## config.mk

```make
export PLATFORM = ihp-sg13g2
export DESIGN_NAME = sram_arbiter
export DESIGN_NICKNAME = d
export VERILOG_FILES = /design/src/rtl/p3p_pkg.sv /design/src/rtl/sram_arbiter_rr_pick.sv /design/src/rtl/sram_arbiter.sv
export SDC_FILE = /design/constraint.sdc
export NUM_CORES = 1
export LEC_CHECK = 0
export BUFFER_PORTS_ARGS = -buffer_cell sg13g2_buf_4
export CAP_MARGIN = 20
export CORE_MARGIN = 17
export CORE_UTILIZATION = 40
export CTS_CLUSTER_SIZE = 4
export DETAILED_ROUTE_END_ITERATION = 6
export PLACE_DENSITY = 0.69
export SYNTH_ARGS = -nofsm -noshare
export SYNTH_HDL_FRONTEND = slang
export SYNTH_SLANG_ARGS = --single-unit
```

## constraint.sdc

```tcl
create_clock -name clk -period 1.11 [get_ports clk]
set_input_delay 0.0555 -clock clk [delete_from_list [all_inputs] [get_ports clk]]
set_output_delay 0.0555 -clock clk [all_outputs]
set_load 0.01 [all_outputs]
```

## src/rtl/p3p_pkg.sv

```systemverilog
// Shared types for the sram arbiter slice.
//   num      : signed 16-bit data word moved between requesters and the sram controller
//   SRAM_AW  : byte-address width of the external sram
//   state_t  : arbiter FSM states
package p3p_pkg;

    typedef logic signed [15:0] num;

    localparam int SRAM_AW = 21;

    typedef enum logic [1:0] {
        ST_IDLE,
        ST_ISSUE,
        ST_WAIT,
        ST_ACK
    } state_t;

endpackage

```

## src/rtl/sram_arbiter_rr_pick.sv

```systemverilog
// Combinational round-robin picker.
//   req : per-requester request vector
//   ptr : index of the requester that gets first look this round
//   win : one-hot winner (all zero when no request)
//   idx : binary index of the winner
//   any : at least one request present
module rr_pick #(
    parameter int N  = 2,
    parameter int IW = (N > 1) ? $clog2(N) : 1
) (
    input  logic [N-1:0]  req,
    input  logic [IW-1:0] ptr,
    output logic [N-1:0]  win,
    output logic [IW-1:0] idx,
    output logic          any
);

    // Candidate index, one bit wider so ptr+k can be folded back below N.
    logic [IW:0] cand;

    always_comb begin
        win  = '0;
        idx  = '0;
        any  = 1'b0;
        cand = '0;
        for (int unsigned k = 0; k < N; k++) begin
            cand = {1'b0, ptr} + (IW+1)'(k);
            if (cand >= (IW+1)'(N)) begin
                cand = cand - (IW+1)'(N);
            end
            if (!any && req[cand[IW-1:0]]) begin
                any                 = 1'b1;
                idx                 = cand[IW-1:0];
                win[cand[IW-1:0]]   = 1'b1;
            end
        end
    end

endmodule

```

## src/rtl/sram_arbiter.sv

```systemverilog
// Round-robin arbiter sharing one sram controller word port between NREQ requesters.
// One operation in flight: IDLE -> ISSUE (one-cycle strobe) -> WAIT (until sram_ready
// or timeout) -> ACK (one-cycle ack to owner) -> IDLE.
//   clk, reset          : clock, asynchronous active-low reset
//   req/we/addr/wdata   : per-requester command, held until ack
//   gnt/ack/rdata       : grant (one-hot), completion pulse, last read word
//   busy/err            : not idle, sticky timeout flag
//   data_addr/data_in   : latched command toward the controller
//   write_data/read_data: one-cycle strobes toward the controller
//   sram_ready/sram_idle/data_out : controller status and read word
module sram_arbiter
    import p3p_pkg::*;
#(
    parameter int NREQ    = 2,
    parameter int TIMEOUT = 15
) (
    input  logic                          clk,
    input  logic                          reset,
    input  logic [NREQ-1:0]               req,
    input  logic [NREQ-1:0]               we,
    input  logic [NREQ-1:0][SRAM_AW-1:0]  addr,
    input  logic [NREQ-1:0][15:0]         wdata,
    output logic [NREQ-1:0]               gnt,
    output logic [NREQ-1:0]               ack,
    output num                            rdata,
    output logic                          busy,
    output logic                          err,
    output logic [SRAM_AW-1:0]            data_addr,
    output logic                          write_data,
    output logic                          read_data,
    output num                            data_in,
    input  logic                          sram_ready,
    input  logic                          sram_idle,
    input  num                            data_out
);

    localparam int IW = (NREQ > 1) ? $clog2(NREQ) : 1;
    localparam int CW = $clog2(TIMEOUT + 1);

    state_t               state_q, state_d;
    logic [NREQ-1:0]      gnt_q, gnt_d;
    logic [NREQ-1:0]      ack_q, ack_d;
    logic [IW-1:0]        owner_q, owner_d;
    logic [IW-1:0]        ptr_q, ptr_d;
    logic                 we_q, we_d;
    logic [SRAM_AW-1:0]   data_addr_q, data_addr_d;
    num                   data_in_q, data_in_d;
    num                   rdata_q, rdata_d;
    logic                 write_q, write_d;
    logic                 read_q, read_d;
    logic                 err_q, err_d;
    logic [CW-1:0]        cnt_q, cnt_d;

    logic [NREQ-1:0]      pick_win;
    logic [IW-1:0]        pick_idx;
    logic                 pick_any;
    logic                 grant_now;
    logic                 timeout_hit;
    logic [IW:0]          ptr_nxt;

    rr_pick #(
        .N  (NREQ),
        .IW (IW)
    ) u_pick (
        .req (req),
        .ptr (ptr_q),
        .win (pick_win),
        .idx (pick_idx),
        .any (pick_any)
    );

    // A grant needs both a request and a free controller.
    assign grant_now = pick_any && sram_idle;

    // cnt_q counts completed WAIT cycles; abort on the TIMEOUT-th one.
    assign timeout_hit = (cnt_q + CW'(1)) == CW'(TIMEOUT);

    // State register and all registered outputs.
    always_ff @(posedge clk or negedge reset) begin
        if (!reset) begin
            state_q     <= ST_IDLE;
            gnt_q       <= '0;
            ack_q       <= '0;
            owner_q     <= '0;
            ptr_q       <= '0;
            we_q        <= 1'b0;
            data_addr_q <= '0;
            data_in_q   <= '0;
            rdata_q     <= '0;
            write_q     <= 1'b0;
            read_q      <= 1'b0;
            err_q       <= 1'b0;
            cnt_q       <= '0;
        end else begin
            state_q     <= state_d;
            gnt_q       <= gnt_d;
            ack_q       <= ack_d;
            owner_q     <= owner_d;
            ptr_q       <= ptr_d;
            we_q        <= we_d;
            data_addr_q <= data_addr_d;
            data_in_q   <= data_in_d;
            rdata_q     <= rdata_d;
            write_q     <= write_d;
            read_q      <= read_d;
            err_q       <= err_d;
            cnt_q       <= cnt_d;
        end
    end

    // Next-state logic.
    always_comb begin
        state_d = state_q;
        unique case (state_q)
            ST_IDLE:  if (grant_now) state_d = ST_ISSUE;
            ST_ISSUE: state_d = ST_WAIT;
            ST_WAIT:  if (sram_ready || timeout_hit) state_d = ST_ACK;
            ST_ACK:   state_d = ST_IDLE;
            default:  state_d = ST_IDLE;
        endcase
    end

    // Output/datapath next values. Strobes and ack are computed one state early
    // so that they are registered and appear in ISSUE and ACK respectively.
    always_comb begin
        gnt_d       = gnt_q;
        ack_d       = '0;
        owner_d     = owner_q;
        ptr_d       = ptr_q;
        we_d        = we_q;
        data_addr_d = data_addr_q;
        data_in_d   = data_in_q;
        rdata_d     = rdata_q;
        write_d     = 1'b0;
        read_d      = 1'b0;
        err_d       = err_q;
        cnt_d       = '0;
        ptr_nxt     = '0;

        unique case (state_q)
            ST_IDLE: begin
                if (grant_now) begin
                    gnt_d       = pick_win;
                    owner_d     = pick_idx;
                    we_d        = we[pick_idx];
                    data_addr_d = addr[pick_idx];
                    data_in_d   = wdata[pick_idx];
                    write_d     = we[pick_idx];
                    read_d      = ~we[pick_idx];
                end
            end
            ST_ISSUE: begin
                cnt_d = '0;
            end
            ST_WAIT: begin
                cnt_d = cnt_q + CW'(1);
                if (sram_ready) begin
                    if (!we_q) begin
                        rdata_d = data_out;
                    end
                    ack_d = gnt_q;
                end else if (timeout_hit) begin
                    err_d = 1'b1;
                    ack_d = gnt_q;
                end
            end
            ST_ACK: begin
                gnt_d   = '0;
                ptr_nxt = {1'b0, owner_q} + (IW+1)'(1);
                if (ptr_nxt >= (IW+1)'(NREQ)) begin
                    ptr_nxt = '0;
                end
                ptr_d = ptr_nxt[IW-1:0];
            end
            default: ;
        endcase
    end

    assign gnt        = gnt_q;
    assign ack        = ack_q;
    assign rdata      = rdata_q;
    assign busy       = (state_q != ST_IDLE);
    assign err        = err_q;
    assign data_addr  = data_addr_q;
    assign data_in    = data_in_q;
    assign write_data = write_q;
    assign read_data  = read_q;

endmodule
```

==> impl_metrics.ini, run 1 <==
[die]
die_height_um = 158
row_count = 32
initial_core_util_pct = 41.0
floorplan.die.width_um = 158
floorplan.tapcells = 0
core_area_sq_mm = 0.0149
die_area_sq_mm = 0.0249
boundaryPins = 159

[routing]
via_count = 3610
final_antenna_net_count = 0
wl_per_cell_um = 27.5
drt_iter0_drc = 229
wl_um = 18200
avgViaCountPerCell = 5.45
remaining_drc_errors = 0
drt_pass1_iterations = 4

[timing]
timing.final.setup_violations = 0
fin_ws_ns = 0.0900
number_of_max_fanout_violations_in_the_final_report = 1
tightest_slew_ns = 0.210
worst_slew_margin_rel_pct = 91.6
finClkSkew_ns = 0.00300
max_clock_freq_mhz = 980
post-route-min-period_ns = 1.02
timing.final.hold_violations = 0
drv_slew = 0
final.setup.tns_ns = 0
timing.final.crit_share_pct = 91.9

[flow_run]
maxCapViolCount = 0

[synthesis]
synth_compound_area_share_pct = 10.5
post_synth_instance_area_sq_mm = 0.00612
yosys.area_share.simple_pct = 17.0
post_synth_main_area_contributors = dfrbpq_1 (55%), a221oi_1 (9.0%), inv_1 (7.2%)
synth.largest_area_cell = dfrbpq_1
synthesis.instances = 352
post-synth-top-area-fraction_pct = 55.3
synth-warning-count = 1
synth.mux.area_fraction_pct = 4.92
yosysUniqueCellTypes = 29
yosys-top-cells-count = inv_1 (81), dfrbpq_1 (69), nand2b_1 (40)
synthesis.nets = 450
seq_area_frac_synth_pct = 55.3
synthMostInstantiatedCell = inv_1
synth_comb_area_leader = simple AND/OR/NAND/NOR gates
synth.ff_latch_count = 69
post_synth_xor_area_fraction_pct = 0.949
synth_flop_cell = dfrbpq_1
syn_area_per_cell_sq_um = 17.4

[setup_path]
endpoint_kind = register
crit_arrival_ns = 1.20
rr_endpoint = data_addr[19]
worst-r2r-cell-count = 5
cp_data_required_time_ns = 1.29
cp_max_fo = 8
setup.worst_path.start_class = register
worst_r2r_startpoint = state_q[1]
critPathKind = reg -> reg
timing.reg2reg.setup_slack_ns = 0.09

[power]
power_density_mw_per_mm2 = 984
power.static_leakage_nw = 391
worst_ir_drop_vdd_mv = 19.6

[grt]
grt_antenna_before_repair = 0
grt_pass1_vias = 3873
grt_start_max_net_pins = 17
overall_track_demand_over_capacity_in_global_routing_pct = 10.0
grt_overflow_total = 0
global_route_wire_length_before_repair_um = 27600

[placed_design]
post-place-ws_ns = 0.0245
place.detailed.hpwl_um = 12500
numPortBuffers = 158
placement.cell_area_sq_mm = 0.00873
gp_congestion = 0.555

[clock_network]
clock_sink_count = 69
h_tree_depth_reported_by_cts = 4
clock_insertion_delay_at_the_later_pin_of_the_skew_report_ns = 0.33
tritoncts_clock_tree = built
cts.root.buffer_cell = buf_4
cts_inserted_buffers = 17
clock_tree.buffer_depth = 2
clkTransAtPathRegs_ns = 0.03

[worst_hold_path]
cell_count_of_the_worst_hold_path = 4
min_from = addr[11]
hold_path.class = in -> reg
min_delay_worst_endpoint = data_addr[11]

[cells_and_area]
finalNetCount = 751
num_antenna_cells = 0
n_fill_cell = 613
fraction_of_final_layout_cells_with_drive_strength_greater_than_1_pct = 31.4
area_growth_syn_to_layout_pct = 73.4
finish.instance_area_sq_mm = 0.0106
area_taken_by_multi_input_logic_gates_sq_mm = 0.00205
register_area_sq_mm = 0.00338

[run_status]
failed_checks = max-fanout violations
status = finished, violations left
[worst max-delay path, stage by stage, from the launching register on]
cell and delay (ns):
dfrbpq_1 0.20, nor2_2 0.11, nand3_1 0.12, buf_2 0.15
buf_2 0.14, a221oi_1 0.15
[metal layers]
layer,GRT usage [%],wire length (um)
Metal4,1.10,812
Metal3,14.5,7460
Metal5,0,1
Metal2,25.8,9920
[final cells by class]
class,instances,share of cell area (%)
timing repair buffer,310,40.3
sequential,69,31.9
clock buffer,17,3.69
clock inverter,11,0.564
inverter,82,4.23
multi-input combinational,173,19.3
[power breakdown]
group	internal, mW	switching [mW]	total [mW]
clock network	1.11	0.695	1.81
logic	2.01	1.45	3.45
registers	4.75	0.424	5.18
[worst max path at each step]
| stage | from | endpoint | slack [ns] | cells after the start |
|---|---|---|---|---|
| 6_report | state_q[1] | data_addr[19] | 0.09 | 5 |
| 5_1_grt | state_q[1] | data_addr[7] | -0.004 | 5 |
| 4_1_cts | state_q[1] | data_addr[3] | 0.03 | 5 |
| 3_5_place_dp | state_q[1] | data_addr[3] | 0.02 | 6 |
| 3_3_place_gp | state_q[1] | data_in[14] | 0.09 | 5 |
| 2_1_floorplan | state_q[0] | rdata[10] | 0.08 | 4 |
[registers in the layout, indices dropped and copies added (netlist names), 2 cells and up]
name and cells:
data_addr 21, data_in 16, rdata 16, cnt_q 4
ack 2, gnt 2, state_q 2
[metrics by stage]
stage / instances / power, mW / utilization, % / hold WS [ns]
after detailed placement: 546 / 8.35 / 58.5 / 0.240
final: 662 / 10.4 / 71.1 / 0.0109
after CTS: 662 / 10.4 / 71.0 / 0.00143
after global placement: 546 / 8.29 / 58.5 / 0.238
after floorplan: 352 / 6.46 / - / 0.153
after global routing: 662 / 10.9 / 71.1 / 0.00251
[cells in the final DEF, fill, tap and decap left out, types with 10 or more instances in the layout]
| master | instances |
|---|---|
| buf_2 | 16 |
| nand2b_1 | 39 |
| dlygate4sd3_1 | 85 |
| a221oi_1 | 38 |
| buf_1 | 45 |
| buf_8 | 20 |
| dfrbpq_1 | 69 |
| nor4_1 | 38 |
| inv_1 | 92 |
| mux2_1 | 10 |
| buf_4 | 161 |
[kinds of logic after synthesis]
| logic type | Yosys count |
|---|---|
| AOI/OAI and AO/OA | 47 |
| xor gates and xnor gates | 4 |
| buffers and inverters | 110 |
| DFF | 69 |
| muxes | 16 |
| and+or+nand+nor | 106 |
[repair_timing]
item,in CTS,in global routing
resized for setup,1,3
hold buffers,85,0
endpoints found under the setup margin,1,28
endpoints found under the hold margin,61,0
pin swaps,0,1
setup buffers,3,0
Power figures use the tool's default switching activity.
==> inputs of run 2 (changes only) <==
--- a/config.mk
+++ b/config.mk
@@ -5,13 +5,15 @@
 export SDC_FILE = /design/constraint.sdc
 export NUM_CORES = 1
 export LEC_CHECK = 0
+export ABC_AREA = 1
 export BUFFER_PORTS_ARGS = -buffer_cell sg13g2_buf_4
 export CAP_MARGIN = 20
 export CORE_MARGIN = 17
 export CORE_UTILIZATION = 40
 export CTS_CLUSTER_SIZE = 4
 export DETAILED_ROUTE_END_ITERATION = 6
-export PLACE_DENSITY = 0.69
+export PLACE_DENSITY = 0.68
+export RECOVER_POWER = 50
 export SYNTH_ARGS = -nofsm -noshare
 export SYNTH_HDL_FRONTEND = slang
 export SYNTH_SLANG_ARGS = --single-unit
==> run 2 against run 1 <==
Effect of this change:
- the flow still finishes with violations (max-fanout violations)
- routed wire length is 13% lower
- first-iteration DRC count is 41% lower
- critical path depth is 1 higher
- highest routed layer unchanged
==> impl_metrics.ini, run 2 <==
[clock_network]
clock_insertion_delay_at_the_later_pin_of_the_skew_report_ns = 0.33
clock_tree.buffer_depth = 2
h_tree_depth_reported_by_cts = 4
cts.root.buffer_cell = buf_4
cts_inserted_buffers = 17
clkTransAtPathRegs_ns = 0.03
clock_sink_count = 69
tritoncts_clock_tree = built

[timing]
rsz0062_at_grt = false
drv_slew = 0
fin_ws_ns = 0.0749
max_clock_freq_mhz = 966
timing.final.hold_violations = 0
worst_slew_margin_rel_pct = 91.0
final.setup.tns_ns = 0
finClkSkew_ns = 0.00511
timing.final.setup_violations = 0
post-route-min-period_ns = 1.04
timing.final.crit_share_pct = 93.3
tightest_slew_ns = 0.226
number_of_max_fanout_violations_in_the_final_report = 1

[die]
floorplan.die.width_um = 161
row_count = 33
die_area_sq_mm = 0.0260
floorplan.tapcells = 0
core_area_sq_mm = 0.0158
initial_core_util_pct = 40.9
die_height_um = 161
boundaryPins = 159

[cells_and_area]
area_growth_syn_to_layout_pct = 48.8
mostFrequentLayoutCell = buf_4
finish.instance_area_sq_mm = 0.00962
fraction_of_final_layout_cells_with_drive_strength_greater_than_1_pct = 23.5
largest_reg_flops = 21
most_frequent_cells_in_the_layout = buf_4 (136), nand3_1 (116), inv_1 (112)
final_core_utilization_pct = 60.9
area_taken_by_multi_input_logic_gates_sq_mm = 0.00222
n_fill_cell = 877
register_area_sq_mm = 0.00338
finalNetCount = 791
num_antenna_cells = 0

[run_status]
status = finished, violations left
failed_checks = max-fanout violations

[synthesis]
yosys-top-cells-count = nand3_1 (116), nand2_1 (105), inv_1 (101)
synthMostInstantiatedCell = nand3_1
syn_area_per_cell_sq_um = 13.9
synth.ff_latch_count = 69
yosysUniqueCellTypes = 21
post_synth_main_area_contributors = dfrbpq_1 (52%), nand3_1 (16%), nand2_1 (12%)
synthesis.instances = 464
seq_area_frac_synth_pct = 52.3
post-synth-top-area-fraction_pct = 52.3
synthesis.nets = 562
synth.largest_area_cell = dfrbpq_1
synth-warning-count = 1
post_synth_instance_area_sq_mm = 0.00647
synth_flop_cell = dfrbpq_1

[power]
power.static_leakage_nw = 456
worst_ir_drop_vdd_mv = 18.4
power_density_mw_per_mm2 = 1030
power.total_mw = 9.96

[routing]
wl_um = 15800
via_count = 3521
wl_per_cell_um = 22.5
drt_iter0_drc = 136
remaining_drc_errors = 0
avgViaCountPerCell = 5.02
final_antenna_net_count = 0
drt_pass1_iterations = 4

[placed_design]
gp_congestion = 0.555
place.detailed.hpwl_um = 12800
numPortBuffers = 158
post-place-ws_ns = 0.0672
placement.cell_area_sq_mm = 0.00890

[grt]
overall_track_demand_over_capacity_in_global_routing_pct = 8.37
grt_overflow_total = 0
grt_pass1_vias = 3764
grt_antenna_before_repair = 0
grt_start_max_net_pins = 17
global_route_wire_length_before_repair_um = 24800

[setup_path]
critical_path.cell_chain = inv_1, nand2_2, inv_1, nand4_1, dlygate4sd3_1, nand2_1
crit_arrival_ns = 1.24
max_stage_delay_ns = 0.40
cp_max_fo = 3
timing.critical_path.max_delay_family = buffers and inverters
cp_data_required_time_ns = 1.32
crit_path_top_delay_cell = dlygate4sd3_1
setup.worst_path.start_class = register
critPathKind = reg -> reg
endpoint_kind = register
crit_path_frequent_cell = inv_1
cp_num_buf_inv = 3

[flow_run]
maxCapViolCount = 0

[worst_hold_path]
hold_path.class = in -> reg
run 2: cell types whose count changed in the layout (fill, tap and decap cells not counted), sizes merged, moves of 16 or more:
| cell | before | now |
|---|---|---|
| nand3 | 3 | 116 |
| nand2 | 6 | 106 |
| dlygate4sd3 | 85 | 23 |
| nand2b | 41 | 1 |
| a221oi | 38 | 0 |
| nor4 | 38 | 0 |
| inv | 93 | 113 |
| buf | 242 | 224 |
| mux2 | 16 | 0 |
run 2: tightest hold or removal path, delay by kind of cell:
kind,cells,cell delay (ns)
AND/OR/NAND/NOR,3,0.16
buffers and inverters,2,0.09
run 2: cells by family (layout without fill, tap and decap cells):
| kind of cell | count (synthesis) | in the layout | synth area share (%) |
|---|---|---|---|
| buffers and inverters | 131 | 369 | 13.6 |
| flip-flops | 69 | 69 | 52.3 |
| AO/OA/AOI/OAI | 21 | 21 | 3.00 |
| AND/OR/NAND/NOR | 243 | 243 | 31.2 |
run 2: final cells by class:
cell class	instances	area share, %
Clock buffer	17	4.07
Clock inverter	11	0.622
Inverter	102	5.79
Multi-Input combinational cell	264	23.0
Sequential cell	69	35.1
Timing Repair Buffer	239	31.3
run 2: metrics by stage:
step,hold WS (ns),cells
final,0.0183,702
after global routing,0.00388,702
after CTS,0.00217,701
after detailed placement,0.233,650
after global placement,0.233,650
after floorplan,0.153,464
run 2: routing by layer:
layer,part of all wire (%),routed length [um],vias to the layer above,track usage [%]
Metal5,0.11,18,-,0
Metal4,2.0,311,2,0
Metal3,41,6540,65,12.6
Metal2,56,8890,1506,22.0
Metal1,-,-,1948,-
run 2: path summary, 6_finish.rpt:
kind                             from  slack, ns             to  cells after the start
setup reg to reg           state_q[0]       0.07         gnt[0]                      6
hold reg to reg             rdata[11]       0.29      rdata[11]                      2
max in group asynchronous       reset       0.54    data_in[11]                      3
min in group asynchronous       reset       0.17  data_addr[16]                      2
hold / removal                addr[3]       0.02   data_addr[3]                      5
setup / recovery           state_q[0]       0.07         gnt[0]                      6
run 2: power by group:
part	total (mW)	switching [mW]	internal, mW
logic	2.91	1.41	1.50
clock network	1.82	0.705	1.11
registers	5.23	0.373	4.86
total	9.96	2.49	7.47
run 2: timing repair:
action,in CTS,in global routing
endpoints found under the hold margin,20,0
setup buffers,0,1
gates resized for setup,0,5
endpoints found under the setup margin,0,6
hold buffers,23,0
==> inputs of run 3 (changes only) <==
--- a/config.mk
+++ b/config.mk
@@ -9,10 +9,10 @@
 export BUFFER_PORTS_ARGS = -buffer_cell sg13g2_buf_4
 export CAP_MARGIN = 20
 export CORE_MARGIN = 17
-export CORE_UTILIZATION = 40
+export CORE_UTILIZATION = 41
 export CTS_CLUSTER_SIZE = 4
 export DETAILED_ROUTE_END_ITERATION = 6
-export PLACE_DENSITY = 0.68
+export PLACE_DENSITY = 0.69
 export RECOVER_POWER = 50
 export SYNTH_ARGS = -nofsm -noshare
 export SYNTH_HDL_FRONTEND = slang
==> run 3 against run 2 <==
Effect of this change:
- the flow still finishes with violations (max-fanout violations)
- core utilization increased by 3.2 points
- final area increased by 0.89%
- via count increased by 4.4%
- sequential share of layout area decreased by 0.31 points
- sequential power about the same
- register-to-register slack improved by 0.04 ns
- die area decreased by 1.9%
- critical path depth increased by 1
- non-clock buffer count increased by 4
- critical path type unchanged
- critical endpoint is now data_in[2]
==> impl_metrics.ini, run 3 (same netlist as run 2, synthesis figures left out) <==
[run_status]
status = finished, violations left
failed_checks = max-fanout violations

[clock_network]
cts.root.buffer_cell = buf_4
h_tree_depth_reported_by_cts = 4
clock_tree.buffer_depth = 2
clock_sink_count = 69
clkTransAtPathRegs_ns = 0.03
clock_insertion_delay_at_the_later_pin_of_the_skew_report_ns = 0.33
tritoncts_clock_tree = built
cts_inserted_buffers = 17

[die]
initial_core_util_pct = 42.7
boundaryPins = 159
row_count = 32
die_area_sq_mm = 0.0255
core_area_sq_mm = 0.0152
die_height_um = 160
floorplan.tapcells = 0
floorplan.die.width_um = 160

[grt]
grt_antenna_before_repair = 0
overall_track_demand_over_capacity_in_global_routing_pct = 8.92
grt_pass1_vias = 3819
grt_start_max_net_pins = 17
grt_overflow_total = 0
global_route_wire_length_before_repair_um = 25900

[setup_path]
startpoint_of_the_most_critical_setup_path = ptr_q
crit_path_top_delay_cell = dfrbpq_1
worst-r2r-cell-count = 7
timing.reg2reg.setup_slack_ns = 0.11
critical_path.cell_chain = inv_1, nand2_1, buf_1, buf_1, nand3_1, nand3_1, nand2_1
worst_r2r_startpoint = ptr_q
max_stage_delay_ns = 0.19
setup.worst_path.start_class = register
crit_arrival_ns = 1.21
cp_max_fo = 8
critPathKind = reg -> reg
cp_data_required_time_ns = 1.33
endpoint_kind = register
rr_endpoint = data_in[2]
crit_path_end = data_in[2]

[timing]
worst_slew_margin_rel_pct = 90.9
max_clock_freq_mhz = 1000
timing.final.crit_share_pct = 89.9
timing.final.setup_violations = 0
tightest_slew_ns = 0.229
rsz0062_at_grt = false
final.hold.worst_slack_ns = 0.00977
drv_slew = 0
post-route-min-period_ns = 0.997
finClkSkew_ns = 0.00597
final.setup.tns_ns = 0
timing.final.hold_violations = 0
number_of_max_fanout_violations_in_the_final_report = 1

[routing]
avgViaCountPerCell = 5.21
remaining_drc_errors = 0
via_count = 3676
wl_per_cell_um = 23.1
final_antenna_net_count = 0
drt_pass1_iterations = 4
drt_iter0_drc = 186
wl_um = 16300

[power]
worst_ir_drop_vdd_mv = 18.2
power_density_mw_per_mm2 = 1030
power.total_mw = 9.97
power.static_leakage_nw = 419

[placed_design]
numPortBuffers = 158
dp.cells = 652
place.detailed.hpwl_um = 13400
gp_congestion = 0.566

[flow_run]
maxCapViolCount = 0

[cells_and_area]
finalNetCount = 795
area_growth_syn_to_layout_pct = 50.1
largest_reg_flops = 21
num_antenna_cells = 0
mostFrequentLayoutCell = buf_4
fin_cells = 706
fraction_of_final_layout_cells_with_drive_strength_greater_than_1_pct = 22.1
most_frequent_cells_in_the_layout = buf_4 (129), nand3_1 (116), inv_1 (112)

[worst_hold_path]
hold_path.class = in -> reg
run 3: cell count changes in the layout (fill, tap and decap cells not counted), moves of 2 or more:
| cell | before | now |
|---|---|---|
| nand2_1 | 103 | 105 |
| buf_4 | 136 | 129 |
| buf_1 | 65 | 63 |
| dlygate4sd3_1 | 23 | 26 |
| dlygate4sd2_1 | 9 | 19 |
| nand2_2 | 3 | 1 |
run 3: critical path: cells and delay by family (launching register included):
kind | cells | cell delay [ns]
AND/OR/NAND/NOR | 4 | 0.29
buffers and inverters | 3 | 0.41
flip-flops | 1 | 0.19
run 3: repair_timing:
action / 4_1_cts / 5_1_grt
endpoints found under the setup margin: 0 / 1
endpoints found under the hold margin: 27 / 1
setup buffers: 0 / 0
gates resized for setup: 0 / 1
hold buffers: 25 / 1
run 3: cell type report:
type / count / area [sq um]
clock inverters: 11 / 59.9
multi-input cells: 264 / 2210
repair buffers: 243 / 3110
inverters: 102 / 557
flip-flops and latches: 69 / 3380
fillers: 777 / 5450
clock buffers: 17 / 392
run 3: routing by layer:
metal,track usage [%],share of wire [%],wire length (um),vias to the layer above
Metal1,-,-,-,1963
Metal2,25.3,59,9710,1627
Metal3,11.7,38,6150,86
Metal4,0.319,2.9,467,0
Metal5,0,0,0,-
run 3: power by group:
group          internal [mW]  total [mW]  switching, mW
combinational           1.50        2.94           1.44
clock                   1.11        1.81          0.693
sequential              4.86        5.23          0.370
total                   7.47        9.97           2.50
run 3: worst min-delay path by stage:
stage | from | end | slack (ns) | cells past startpoint
6_report | addr[11] | data_addr[11] | 0.01 | 5
5_1_grt | wdata[13] | data_in[13] | 0.003 | 5
4_1_cts | wdata[13] | data_in[13] | 0.0004 | 5
3_5_place_dp | data_out[3] | rdata[3] | 0.23 | 3
3_3_place_gp | data_out[3] | rdata[3] | 0.23 | 3
2_1_floorplan | reset | ack[0] | 0.15 | 0
run 3: stage by stage:
stage          setup slack [ns]  utilization (%)  cell area [sq um]
6_report                  0.113             64.1               9710
5_1_grt                  0.0153             64.1               9710
4_1_cts                  0.0922             64.7               9810
3_5_place_dp              0.104             59.1               8950
3_3_place_gp              0.131             59.1               8950
2_1_floorplan             0.227                -               6470
